## src/rtl/vga_capture_pkg.sv

```systemverilog
// Shared 640x480@60 VGA timing constants and lock-FSM types.
// The transmitter and the capture side both take their geometry from here.
package vga_capture_pkg;

   localparam int H_VISIBLE_AREA = 640;
   localparam int H_FRONT_PORCH  = 16;
   localparam int H_SYNC_PULSE   = 96;
   localparam int H_BACK_PORCH   = 48;
   localparam int V_VISIBLE_AREA = 480;
   localparam int V_FRONT_PORCH  = 10;
   localparam int V_SYNC_PULSE   = 2;
   localparam int V_BACK_PORCH   = 33;
   localparam int LOCK_LINES     = 4;

   localparam int H_TOTAL  = H_VISIBLE_AREA + H_FRONT_PORCH + H_SYNC_PULSE + H_BACK_PORCH;
   localparam int V_TOTAL  = V_VISIBLE_AREA + V_FRONT_PORCH + V_SYNC_PULSE + V_BACK_PORCH;
   localparam int HS_START = H_VISIBLE_AREA + H_FRONT_PORCH;
   localparam int VS_START = V_VISIBLE_AREA + V_FRONT_PORCH;

   typedef enum logic [1:0] {
      ST_UNLOCKED = 2'd0,
      ST_HUNT     = 2'd1,
      ST_LOCKED   = 2'd2
   } lock_state_t;

   // 3:3:3 colour from the top bits of each 8-bit channel
   function automatic logic [8:0] pack_rgb(input logic [7:0] r, input logic [7:0] g,
                                           input logic [7:0] b);
      return {r[7:5], g[7:5], b[7:5]};
   endfunction

endpackage

```

## src/rtl/vga_sync_edge.sv

```systemverilog
// Input sampling stage: registers the VGA pins (s1), keeps the previous sync
// levels (s2) and flags falling edges of hSync/vSync on the s1 sample.
module vga_sync_edge
   import vga_capture_pkg::*;
(
   input  logic       clk25,
   input  logic       rst_n,
   input  logic       hSync,
   input  logic       vSync,
   input  logic [7:0] red,
   input  logic [7:0] green,
   input  logic [7:0] blue,
   output logic       hs_fall,
   output logic       vs_fall,
   output logic [8:0] rgb_p1
);

   logic       hsync_p1, hsync_p2;
   logic       vsync_p1, vsync_p2;
   logic [7:0] red_p1, green_p1, blue_p1;
   logic       unused_low_bits;

   // s1: pin sample, s2: previous sync levels; reset leaves the link idle
   always_ff @(posedge clk25 or negedge rst_n) begin
      if (!rst_n) begin
         hsync_p1 <= 1'b1;
         vsync_p1 <= 1'b1;
         hsync_p2 <= 1'b1;
         vsync_p2 <= 1'b1;
         red_p1   <= '0;
         green_p1 <= '0;
         blue_p1  <= '0;
      end else begin
         hsync_p1 <= hSync;
         vsync_p1 <= vSync;
         hsync_p2 <= hsync_p1;
         vsync_p2 <= vsync_p1;
         red_p1   <= red;
         green_p1 <= green;
         blue_p1  <= blue;
      end
   end

   assign hs_fall = hsync_p2 & ~hsync_p1;
   assign vs_fall = vsync_p2 & ~vsync_p1;
   assign rgb_p1  = pack_rgb(red_p1, green_p1, blue_p1);

   // Only the top three bits of each channel reach the framebuffer
   assign unused_low_bits = ^{red_p1[4:0], green_p1[4:0], blue_p1[4:0]};

endmodule

```

## src/rtl/vga_capture.sv

```systemverilog
// VGA receive side: rebuilds the transmitter's h/v counters from sync edges,
// locks after a run of consistent lines and emits one write strobe per pixel.
module vga_capture #(
   parameter int H_VISIBLE_AREA = vga_capture_pkg::H_VISIBLE_AREA,
   parameter int H_FRONT_PORCH  = vga_capture_pkg::H_FRONT_PORCH,
   parameter int H_SYNC_PULSE   = vga_capture_pkg::H_SYNC_PULSE,
   parameter int H_BACK_PORCH   = vga_capture_pkg::H_BACK_PORCH,
   parameter int V_VISIBLE_AREA = vga_capture_pkg::V_VISIBLE_AREA,
   parameter int V_FRONT_PORCH  = vga_capture_pkg::V_FRONT_PORCH,
   parameter int V_SYNC_PULSE   = vga_capture_pkg::V_SYNC_PULSE,
   parameter int V_BACK_PORCH   = vga_capture_pkg::V_BACK_PORCH,
   parameter int LOCK_LINES     = vga_capture_pkg::LOCK_LINES
) (
   input  logic       clk25,
   input  logic       rst_n,
   input  logic       hSync,
   input  logic       vSync,
   input  logic [7:0] red,
   input  logic [7:0] green,
   input  logic [7:0] blue,
   output logic       pixValid,
   output logic [9:0] pixX,
   output logic [9:0] pixY,
   output logic [8:0] pixRGB,
   output logic       frameStart,
   output logic       locked,
   output logic       syncError
);

   import vga_capture_pkg::*;

   localparam int H_TOT  = H_VISIBLE_AREA + H_FRONT_PORCH + H_SYNC_PULSE + H_BACK_PORCH;
   localparam int V_TOT  = V_VISIBLE_AREA + V_FRONT_PORCH + V_SYNC_PULSE + V_BACK_PORCH;
   localparam int LOCK_W = $clog2(LOCK_LINES + 1);

   localparam logic [9:0] H_LAST = 10'(H_TOT - 1);
   localparam logic [9:0] V_LAST = 10'(V_TOT - 1);
   localparam logic [9:0] HS_POS = 10'(H_VISIBLE_AREA + H_FRONT_PORCH);
   localparam logic [9:0] VS_POS = 10'(V_VISIBLE_AREA + V_FRONT_PORCH);
   localparam logic [9:0] H_VIS  = 10'(H_VISIBLE_AREA);
   localparam logic [9:0] V_VIS  = 10'(V_VISIBLE_AREA);

   logic              hs_fall, vs_fall;
   logic [8:0]        rgb_p1;
   logic [9:0]        h_prev, v_prev;
   logic [9:0]        h_inc, v_inc, h_cur, v_cur;
   logic              hs_err, vs_err, vs_due, timing_err, pix_ok;
   lock_state_t       state, state_nxt;
   logic [LOCK_W-1:0] lock_cnt, lock_nxt;
   logic              vld_p2, fs_p2, err_p2;
   logic [9:0]        x_p2, y_p2;
   logic [8:0]        rgb_p2;

   vga_sync_edge u_sync_edge (
      .clk25   (clk25),
      .rst_n   (rst_n),
      .hSync   (hSync),
      .vSync   (vSync),
      .red     (red),
      .green   (green),
      .blue    (blue),
      .hs_fall (hs_fall),
      .vs_fall (vs_fall),
      .rgb_p1  (rgb_p1)
   );

   // h_prev/v_prev hold the count of the s2 sample; h_cur/v_cur describe s1
   always_comb begin
      h_inc = (h_prev == H_LAST) ? '0 : h_prev + 10'd1;
      v_inc = v_prev;
      if (h_prev == H_LAST) v_inc = (v_prev == V_LAST) ? '0 : v_prev + 10'd1;
      h_cur = h_inc;
      v_cur = v_inc;
      if (hs_fall) h_cur = HS_POS;
      if (vs_fall) begin
         h_cur = '0;
         v_cur = VS_POS;
      end
   end

   // An edge must land exactly where free-running counts expect it, and vice versa
   always_comb begin
      vs_due     = (h_inc == '0) && (v_inc == VS_POS);
      hs_err     = hs_fall ^ (h_inc == HS_POS);
      vs_err     = vs_fall ^ vs_due;
      timing_err = (state != ST_UNLOCKED) && (hs_err || vs_err);
      pix_ok     = (state == ST_LOCKED) && (h_cur < H_VIS) && (v_cur < V_VIS);
   end

   always_comb begin
      state_nxt = state;
      lock_nxt  = lock_cnt;
      case (state)
         ST_UNLOCKED: begin
            if (vs_fall) begin
               state_nxt = ST_HUNT;
               lock_nxt  = '0;
            end
         end
         default: begin
            if (timing_err) begin
               state_nxt = vs_fall ? ST_HUNT : ST_UNLOCKED;
               lock_nxt  = '0;
            end else if (state == ST_HUNT && hs_fall) begin
               lock_nxt = lock_cnt + 1'b1;
               if (lock_nxt == LOCK_W'(LOCK_LINES)) state_nxt = ST_LOCKED;
            end
         end
      endcase
   end

   always_ff @(posedge clk25 or negedge rst_n) begin
      if (!rst_n) begin
         state    <= ST_UNLOCKED;
         lock_cnt <= '0;
         h_prev   <= '0;
         v_prev   <= '0;
      end else begin
         state    <= state_nxt;
         lock_cnt <= lock_nxt;
         h_prev   <= h_cur;
         v_prev   <= v_cur;
      end
   end

   // Output stage: pixel fields only move on a strobe so they hold across blanking
   always_ff @(posedge clk25 or negedge rst_n) begin
      if (!rst_n) begin
         vld_p2 <= 1'b0;
         fs_p2  <= 1'b0;
         err_p2 <= 1'b0;
         x_p2   <= '0;
         y_p2   <= '0;
         rgb_p2 <= '0;
      end else begin
         vld_p2 <= pix_ok;
         fs_p2  <= pix_ok && (h_cur == '0) && (v_cur == '0);
         err_p2 <= timing_err;
         if (pix_ok) begin
            x_p2   <= h_cur;
            y_p2   <= v_cur;
            rgb_p2 <= rgb_p1;
         end
      end
   end

   assign pixValid   = vld_p2;
   assign pixX       = x_p2;
   assign pixY       = y_p2;
   assign pixRGB     = rgb_p2;
   assign frameStart = fs_p2;
   assign syncError  = err_p2;
   assign locked     = (state == ST_LOCKED);

endmodule
```

## config.mk

```make
export PLATFORM = ihp-sg13g2
export DESIGN_NAME = vga_capture
export DESIGN_NICKNAME = d
export VERILOG_FILES = /design/src/rtl/vga_capture_pkg.sv /design/src/rtl/vga_sync_edge.sv /design/src/rtl/vga_capture.sv
export SDC_FILE = /design/constraint.sdc
export NUM_CORES = 1
export LEC_CHECK = 0
export BUFFER_PORTS_ARGS = -buffer_cell sg13g2_buf_2
export CORE_MARGIN = 20
export CORE_UTILIZATION = 60
export DETAILED_ROUTE_END_ITERATION = 8
export GPL_TIMING_DRIVEN = 0
export PLACE_DENSITY = 0.87
export SYNTH_ARGS = -nofsm -noshare
export SYNTH_HDL_FRONTEND = slang
export SYNTH_SLANG_ARGS = --single-unit
```

## constraint.sdc

```tcl
create_clock -name clk25 -period 2.77 [get_ports clk25]
set_input_delay 0.4155 -clock clk25 [delete_from_list [all_inputs] [get_ports clk25]]
set_output_delay 0.4155 -clock clk25 [all_outputs]
set_load 0.02 [all_outputs]
```

==> metrics, run 1 <==
commonest non-fill, non-tap cell in the layout dfrbpq_1; CP Launch Type flip-flop; WHS Path Cells 1; CP max stage cell nor3_1; post-synthesis xor/xnor area fraction 0.0364; drt total wl between 10 and 15 mm; post-cts resize count 0; grt total ovfl 0; initial antenna violation count 0; ys flop type dfrbpq_1; fmax around 450 MHz; cell row count 25; routed len/inst 26.4 microns; DP HPWL 7.76 mm; Worst Skew roughly 0.005 ns; Seq cells post-synth 70; maximum vdd drop between 2 and 3 mV; CP Cell Sequence buf_4 -> buf_1 -> nor2_2 -> nand3_1 -> buf_4 -> buf_1 -> nor4_1 -> xor2_1 -> nor3_1 -> nand3_1 -> and2_1 -> a21oi_1; Lkg Pwr about 200 nW; time the worst path needs with I/O delays and setup 2.24 ns; Worst EP required around 3.0 ns; Simple-Gate Fraction of Synth Area 0.208; Reg-to-Reg Start h_prev[5]; via count ~2600; Slew HR 0.850; register area share after synthesis 0.574; Die Height approximately 140 microns; setup ws final 0.528 ns; Fin. Hold Viols 0; DR vias/cell 6.49; unrepaired setup endpoints after global routing no; wire length of the first global-routing pass approximately 17 mm; Worst Setup EP syncError; final core utilization 0.746; TritonCTS clock tree done; worst slew pin tran 0.377 ns; Avg Inst Size Synth between 15 and 20 sq um; reg2reg path depth 12; kind of critical path flip-flop to flip-flop; vias in the first global route around 2600; ANT cells 0; worst-skew pair later-pin latency between 0.3 and 0.4 ns; Hold Buf Count CTS 0; fraction of layout cells with a size suffix above 1 0.192; count of pins over their slew limit 0; crit end category flip-flop; Post-Syn Area about 6000 sq um; outcome finished with violations; Synth Instances 300; r2r setup slk roughly 0.53 ns; Synthesized Nets about 330; Tcrit/Tclk final 0.809; DR pass1 iterations 4; die width around 140 microns; CTS H-tree lvls 4; fin nets 415; P&R area growth vs syn 17.1%; drt drc 0; CTS Root Cell buf_4; DR iter-0 viols 185; CTS sink cnt 70; Port Buf Inserts 45; Worst Setup SP h_prev[5]; violated checks fanout limit; total CTS buffers 17; # Max-Cap Violations 0; I/O Pins 61; r2r endpoint syncError; top-area cell type share of the netlist area 0.574; GPL Wtd Cong approximately 0.53; max-fanout violation count 1; CTS Buffer Depth 2; top cells by area, synth dfrbpq_1, mux2_1, nor2_1, nand3_1, and2_1; Place WS between 0.5 and 0.6 ns; post-CTS setup repair buffer count 0; leading cell types in the layout, fill and taps excluded dfrbpq_1, buf_2, mux2_1; arrival time worst endpoint roughly 2.5 ns; register clock-pin slew on the reported worst setup and hold paths ~0.03 ns; TAP cells 0; final setup vio count 0; Initial Utilization 0.637; Distinct cells, synth 32; Hold WC Path Type primary input to flip-flop; crit-path max FO 8; Setup TNS 0 ns; Detail Route Antenna Nets 0; Cell Pwr Density ~320 nW/um^2; Global Route Usage Sum 0.0771; CP peak stage delay 0.35 ns; compound-gate portion of the synthesized area 0.0516; core footprint between 9000 and 10000 sq um; largest net degree at the start of global routing 17; main combinational cell family by area after synthesis simple AND/OR/NAND/NOR gates; die area between 15000 and 20000 sq um; Yosys warning total 1; mux cell area share after synthesis 0.0910; area leader, netlist dfrbpq_1
[state kept, by name (all words and copies together) (netlist names), 2 cells and up]
signal                count
pixRGB                    9
h_prev                   10
state                     2
u_sync_edge.blue_p1       3
v_prev                   10
pixX                     10
u_sync_edge.green_p1      3
u_sync_edge.red_p1        3
pixY                     10
lock_cnt                  3
[area by class of cell]
class / count / area, sq um
flip-flops and latches: 70 / 3430
fillers: 372 / 2390
multi-input cells: 205 / 2310
repair buffers: 68 / 575
clock buffers: 17 / 392
plain buffers: 13 / 171
inverters: 12 / 65.3
clock inverters: 10 / 54.4
[synth_stat cells, types with 7 or more instances]
master	n
a21oi_1	13
and2_1	16
dfrbpq_1	70
inv_1	12
mux2_1	30
nand2_1	16
nand3_1	17
nand4_1	10
nor2_1	22
nor2b_1	7
nor3_1	7
nor4_1	8
o21ai_1	8
xnor2_1	9
[worst max-delay path, delay by kind of cell (launching register included)]
kind,cells,cell delay [ns]
xor+xnor,1,0.15
compound gates,1,0.07
simple gates,6,1.28
flops,1,0.17
buf+inv,4,0.45
[worst min path at each step]
| stage | start | end | slack, ns |
|---|---|---|---|
| floorplan | u_sync_edge.hsync_p1 | u_sync_edge.hsync_p2 | 0.19 |
| global placement | u_sync_edge.hsync_p1 | u_sync_edge.hsync_p2 | 0.20 |
| detailed placement | u_sync_edge.hsync_p1 | u_sync_edge.hsync_p2 | 0.20 |
| CTS | red[6] | u_sync_edge.red_p1[6] | 0.16 |
| global route | red[6] | u_sync_edge.red_p1[6] | 0.14 |
| finish | green[6] | u_sync_edge.green_p1[6] | 0.17 |
[report_power, final]
group,total [W],internal [W],switching [W]
Sequential,0.00141,0.00139,0.0000226
Clock,0.000721,0.000445,0.000275
Combinational,0.000105,0.0000431,0.0000614
Total,0.00224,0.00188,0.000359
[logic make-up (layout without fill, tap and decap cells)]
group	after synthesis	after routing
simple gates	130	130
xor+xnor	15	15
compound gates	30	30
flops	70	70
mux	30	30
buf+inv	25	120
[through the flow]
step	cell area [sq um]	cells	total power, W	hold slack (ns)
2_1_floorplan	5980	300	0.00148	0.193
3_3_place_gp	6390	345	0.00152	0.200
3_5_place_dp	6550	368	0.00153	0.202
4_1_cts	7000	395	0.00225	0.155
5_1_grt	7000	395	0.00230	0.137
6_report	7000	395	0.00224	0.169
[metal layers]
layer | vias up | routed length (microns) | global-route usage
Metal1 | 1289 | - | -
Metal2 | 1171 | 5560 | 0.196
Metal3 | 98 | 4460 | 0.121
Metal4 | 4 | 396 | 0.000716
Metal5 | - | 9 | 0
Power figures use the tool's default switching activity.
==> inputs of run 2 (changes only) <==
--- a/config.mk
+++ b/config.mk
@@ -7,10 +7,10 @@
 export LEC_CHECK = 0
 export BUFFER_PORTS_ARGS = -buffer_cell sg13g2_buf_2
 export CORE_MARGIN = 20
-export CORE_UTILIZATION = 60
+export CORE_UTILIZATION = 50
 export DETAILED_ROUTE_END_ITERATION = 8
 export GPL_TIMING_DRIVEN = 0
-export PLACE_DENSITY = 0.87
+export PLACE_DENSITY = 0.77
 export SYNTH_ARGS = -nofsm -noshare
 export SYNTH_HDL_FRONTEND = slang
 export SYNTH_SLANG_ARGS = --single-unit
==> constraint.sdc (replaced) <==
create_clock -name clk25 -period 2 [get_ports clk25]
set_input_delay 0.3 -clock clk25 [delete_from_list [all_inputs] [get_ports clk25]]
set_output_delay 0.3 -clock clk25 [all_outputs]
set_load 0.02 [all_outputs]
==> run 2 against run 1 <==
Effect of this change:
- the run still ends with fanout limit unresolved
- clock-buffer cell count unchanged
- maximum frequency up 16%
- power increased by 39%
- wire length rose by 4.9%
- utilization fell by 12 points
- combinational power is 46% higher
- critical path type unchanged
==> metrics, run 2 (same netlist as run 1, synthesis figures left out) <==
initial antenna violation count 0; combinational share of power 0.049; leading cell types in the layout, fill and taps excluded dfrbpq_1, buf_2, mux2_1; TAP cells 0; Worst Skew about 0.0078 ns; Buf/Inv on CP 4; Worst path most repeated cell buf_4; Fin. Hold Viols 0; DR vias/cell between 6 and 7; outcome finished with violations; GPL Wtd Cong 0.509; core footprint 11500 sq um; Cell Int Power approximately 0.0026 W; CTS Buffer Depth 2; wire length of the first global-routing pass between 15 and 20 mm; Cell Pwr Density 433 nW/um^2; commonest non-fill, non-tap cell in the layout dfrbpq_1; Die Height 149 microns; smallest hold slack a little under 0.05 ns; cell row count 28; fraction of layout cells with a size suffix above 1 0.229; crit-path max FO 8; CP Launch Type flip-flop; largest net degree at the start of global routing 17; TritonCTS clock tree done; total CTS buffers 17; violated checks fanout limit; max-fanout violation count 1; fmax 517 MHz; final setup vio count 0; clock share of power 0.323; Global Route Usage Sum 0.0697; sequential share of power 0.627; drt drc 0; die width 149 microns; Slew HR 0.898; drt total wl between 10 and 15 mm; vias in the first global route between 2000 and 3000; CTS Root Cell buf_4; # fillers ~570; P&R area growth vs syn 20.2%; Switch Pwr roughly 0.00051 W; delay-heaviest family, CP simple AND/OR/NAND/NOR gates; maximum vdd drop ~4.3 mV; kind of critical path flip-flop to flip-flop; CP Cell Sequence buf_4 -> buf_2 -> nor2_2 -> nand3_1 -> buf_4 -> buf_4 -> nor3_2 -> mux2_1 -> nor4_2 -> mux2_1 -> or4_1 -> a21o_1; routed len/inst about 27 microns; Sw Share 0.163; CTS H-tree lvls 4; count of pins over their slew limit 0; CP peak stage delay around 0.23 ns; Worst EP required roughly 2.2 ns; arrival time worst endpoint between 2 and 2.5 ns; Detail Route Antenna Nets 0; Hold WC Path Type primary input to flip-flop; grt total ovfl 0; fin nets approximately 430; worst-skew pair later-pin latency around 0.34 ns; Port Buf Inserts 45; # Max-Cap Violations 0; Lkg Pwr 320 nW; die area approximately 22000 sq um; Initial Utilization 0.518; Setup TNS 0 ns; register clock-pin slew on the reported worst setup and hold paths roughly 0.03 ns; I/O Pins 61; CP max stage cell mux2_1; crit end category flip-flop; ANT cells 0; DR pass1 iterations 4; DP HPWL ~8 mm; via count roughly 2600; DR iter-0 viols 131; worst slew pin tran approximately 0.26 ns; Tcrit/Tclk final 0.967; time the worst path needs with I/O delays and setup ~1.9 ns; CTS sink cnt 70
## run 2: changes by cell type in the layout (fill, tap and decap cells not counted), moves of 2 or more
cell,before,now
and4_2,0,2
buf_1,27,29
buf_4,4,11
and4_1,5,3
nor2b_2,0,2
buf_2,48,50
nor2b_1,7,5
## run 2: repair_timing
item | in CTS | in global routing
hold buffers | 0 | 0
pin swaps | 3 | 7
setup buffers | 4 | 7
resized for setup | 7 | 14
setup endpoints to repair | 35 | 30
## run 2: routing by layer
metal | part of all wire | vias to the layer above | wire (microns) | track usage
Metal3 | 0.43 | 75 | 4670 | 0.108
Metal1 | - | 1316 | - | -
Metal4 | 0.036 | 0 | 395 | 0.00400
Metal2 | 0.54 | 1190 | 5880 | 0.176
Metal5 | 0 | - | 0 | 0
## run 2: path summary, 6_finish.rpt
path / from / end / slack, ns / depth (start not counted)
max in group asynchronous: rst_n / u_sync_edge.green_p1[6] / 0.96 / 5
min in group asynchronous: rst_n / v_prev[5] / 0.30 / 2
max reg2reg: h_prev[5] / lock_cnt[1] / 0.07 / 12
max: h_prev[5] / lock_cnt[1] / 0.07 / 12
min: red[5] / u_sync_edge.red_p1[5] / 0.05 / 1
min reg2reg: u_sync_edge.hsync_p1 / u_sync_edge.hsync_p2 / 0.21 / 0
## run 2: through the flow
| step | setup slack [ns] | utilization | instances | total power (W) | cell area (sq um) |
|---|---|---|---|---|---|
| global placement | 0.0421 | 0.554 | 345 | 0.00210 | 6390 |
| CTS | 0.00648 | 0.612 | 400 | 0.00313 | 7060 |
| floorplan | 0.240 | - | 300 | 0.00205 | 5980 |
| finish | 0.0659 | 0.623 | 407 | 0.00312 | 7190 |
| detailed placement | -0.276 | 0.569 | 369 | 0.00212 | 6560 |
| global route | -0.00437 | 0.623 | 407 | 0.00321 | 7190 |
## run 2: layout make-up
cell class                 count  area (sq um)  area share
sequential                    70          3430       0.477
multi-input combinational    205          2340       0.326
timing repair buffer          80           719      0.0999
clock buffer                  17           392      0.0545
buffer                        13           185      0.0257
inverter                      12          65.3     0.00909
clock inverter                10          54.4     0.00757
## run 2: worst reg2reg max path: cells and delay by family, from the launching register on
| kind | cells | stage delay [ns] |
|---|---|---|
| buffers and inverters | 4 | 0.39 |
| AOI/OAI and AO/OA | 1 | 0.12 |
| and+or+nand+nor | 5 | 0.71 |
| muxes | 2 | 0.44 |
| DFF | 1 | 0.18 |
## run 2: power groups by stage
stage               clock, W  sequential, W  combinational (W)
detailed placement         0        0.00197           0.000146
floorplan                  0        0.00197          0.0000864
finish               0.00101        0.00195           0.000153
global placement           0        0.00197           0.000131
global route         0.00108        0.00196           0.000169
CTS                  0.00103        0.00195           0.000151
==> inputs of run 3 (changes only) <==
--- a/config.mk
+++ b/config.mk
@@ -11,6 +11,7 @@
 export DETAILED_ROUTE_END_ITERATION = 8
 export GPL_TIMING_DRIVEN = 0
 export PLACE_DENSITY = 0.77
+export SETUP_SLACK_MARGIN = 0.15
 export SYNTH_ARGS = -nofsm -noshare
 export SYNTH_HDL_FRONTEND = slang
 export SYNTH_SLANG_ARGS = --single-unit
==> constraint.sdc (replaced) <==
create_clock -name clk25 -period 2 [get_ports clk25]
set_input_delay 0.3 -clock clk25 [delete_from_list [all_inputs] [get_ports clk25]]
set_output_delay 0.3 -clock clk25 [all_outputs]
set_load 0.01 [all_outputs]
==> run 3 against run 2 <==
Effect of this change:
- the run still ends with fanout limit unresolved
- clock skew shrank 0.00054 ns
- first-iteration DRC count increased by 1.5%
- register-to-register slack better by 0.08 ns
- sequential share of layout area is 0.66 points lower
- final cell count is 2.5% higher
- critical path depth is 1 higher
- sequential cell count unchanged
- wire length grew 1.7%
- critical endpoint is now state[1]
- largest cell class unchanged
==> metrics, run 3 (same netlist as run 1, synthesis figures left out) <==
unrepaired setup endpoints after global routing yes; DR iter-0 viols between 100 and 150; clock share of power 0.322; count of pins over their slew limit 0; ANT cells 0; leading cell types in the layout, fill and taps excluded dfrbpq_1, buf_2, buf_1; Initial Utilization 0.518; CTS sink cnt 70; Worst EP required about 2.2 ns; TritonCTS clock tree done; Metal4 WL about 520 microns; Lkg Pwr ~310 nW; Cell Pwr Density ~430 nW/um^2; sequential share of power 0.627; fraction of layout cells with a size suffix above 1 0.233; commonest non-fill, non-tap cell in the layout dfrbpq_1; fin nets between 400 and 500; core footprint 11500 sq um; CP peak stage delay ~0.22 ns; via count roughly 2600; grt total ovfl 0; fmax roughly 540 MHz; Cell Int Power between 0.002 and 0.003 W; Switch Pwr a little over 0.0005 W; CP Launch Type flip-flop; Detail Route Antenna Nets 0; Metal2 Wirelength about 6 mm; dpl cell area roughly 6600 sq um; CTS Buffer Depth 2; TAP cells 0; # Max-Cap Violations 0; register clock-pin slew on the reported worst setup and hold paths approximately 0.030 ns; DR pass1 iterations 4; kind of critical path flip-flop to flip-flop; Global Route Usage Sum 0.0708; smallest hold slack 0.0520 ns; maximum vdd drop 4.32 mV; crit end category flip-flop; initial antenna violation count 0; Setup TNS 0 ns; drt total wl roughly 11 mm; arrival time worst endpoint 2.07 ns; final setup vio count 0; Die Height 149 microns; drt drc 0; Tcrit/Tclk final 0.927; P&R area growth vs syn 22.1%; CTS Root Cell buf_4; time the worst path needs with I/O delays and setup 1.85 ns; DP HPWL between 8 and 9 mm; DR vias/cell between 6 and 7; crit-path max FO 8; combinational share of power 0.051; Buf/Inv on CP 5; routed len/inst roughly 27 microns; die width 149 microns; GPL Wtd Cong around 0.51; Hold WC Path Type primary input to flip-flop; violated checks fanout limit; Worst Skew about 0.0073 ns; Hold Buf Count CTS 0; worst-skew pair later-pin latency 0.33 ns; CP Cell Sequence buf_4 -> buf_8 -> nor2_2 -> nand3_1 -> buf_4 -> buf_8 -> nor3_2 -> mux2_1 -> nor4_2 -> buf_2 -> a21o_1 -> and2_1 -> and3_1; fin area approximately 7300 sq um; Slew HR 0.894; outcome finished with violations; largest net degree at the start of global routing 17; Port Buf Inserts 45; I/O Pins 61; vias in the first global route ~2700; Sw Share 0.163; worst slew pin tran 0.267 ns; delay-heaviest family, CP simple AND/OR/NAND/NOR gates; CP max stage cell nor4_2; total CTS buffers 17; WL Metal3 roughly 4.7 mm; CTS H-tree lvls 4; Fin. Hold Viols 0; cell row count 28; die area approximately 22000 sq um; max-fanout violation count 1; wire length of the first global-routing pass 17.3 mm
==> run 3: cell type report <==
| type | instances | area (sq um) |
|---|---|---|
| flip-flops and latches | 70 | 3440 |
| fillers | 564 | 4230 |
| multi-input cells | 205 | 2350 |
| clock buffers | 17 | 392 |
| clock inverters | 10 | 54.4 |
| repair buffers | 90 | 822 |
| plain buffers | 13 | 185 |
| inverters | 12 | 65.3 |
==> run 3: per-layer routing <==
metal,global-route usage,up-vias,part of all wire
Metal3,0.108,85,0.43
Metal5,0,-,0
Metal1,-,1340,-
Metal4,0.00358,0,0.047
Metal2,0.181,1198,0.53
==> run 3: final timing paths <==
kind	start	to	slack, ns	depth (start not counted)
max reg2reg	h_prev[5]	state[1]	0.15	13
max in group asynchronous	rst_n	pixRGB[3]	0.96	5
min reg2reg	u_sync_edge.hsync_p1	u_sync_edge.hsync_p2	0.21	0
min	red[5]	u_sync_edge.red_p1[5]	0.05	1
min in group asynchronous	rst_n	v_prev[3]	0.30	2
max	h_prev[5]	state[1]	0.15	13
==> run 3: worst register-to-register path: stages, from the launching register on <==
cell	delay, ns
dfrbpq_1	0.17
buf_4	0.08
buf_8	0.08
nor2_2	0.07
nand3_1	0.09
buf_4	0.10
buf_8	0.08
nor3_2	0.13
mux2_1	0.21
nor4_2	0.22
buf_2	0.14
a21o_1	0.15
and2_1	0.12
and3_1	0.10
==> run 3: timing repair <==
action                     4_1_cts  5_1_grt
gates resized for setup         21        8
setup buffers                   11       10
gates cloned                     0        0
pin swaps                       10       11
setup endpoints to repair       37       29
==> run 3: through the flow <==
stage                util  worst slack, ns  power [W]  cells
CTS                 0.623            0.153    0.00313    407
detailed placement  0.569           -0.276    0.00212    369
floorplan               -            0.240    0.00205    300
global route        0.633           0.0588    0.00321    417
finish              0.633            0.147    0.00312    417
global placement    0.554           0.0421    0.00210    345
==> run 3: power groups by stage <==
stage	Clock (W)	Combinational, W	Sequential [W]
after global placement	0	0.000130	0.00197
after detailed placement	0	0.000145	0.00197
after global routing	0.00108	0.000174	0.00196
final	0.00100	0.000159	0.00196
after floorplan	0	0.0000863	0.00197
after CTS	0.00103	0.000152	0.00195
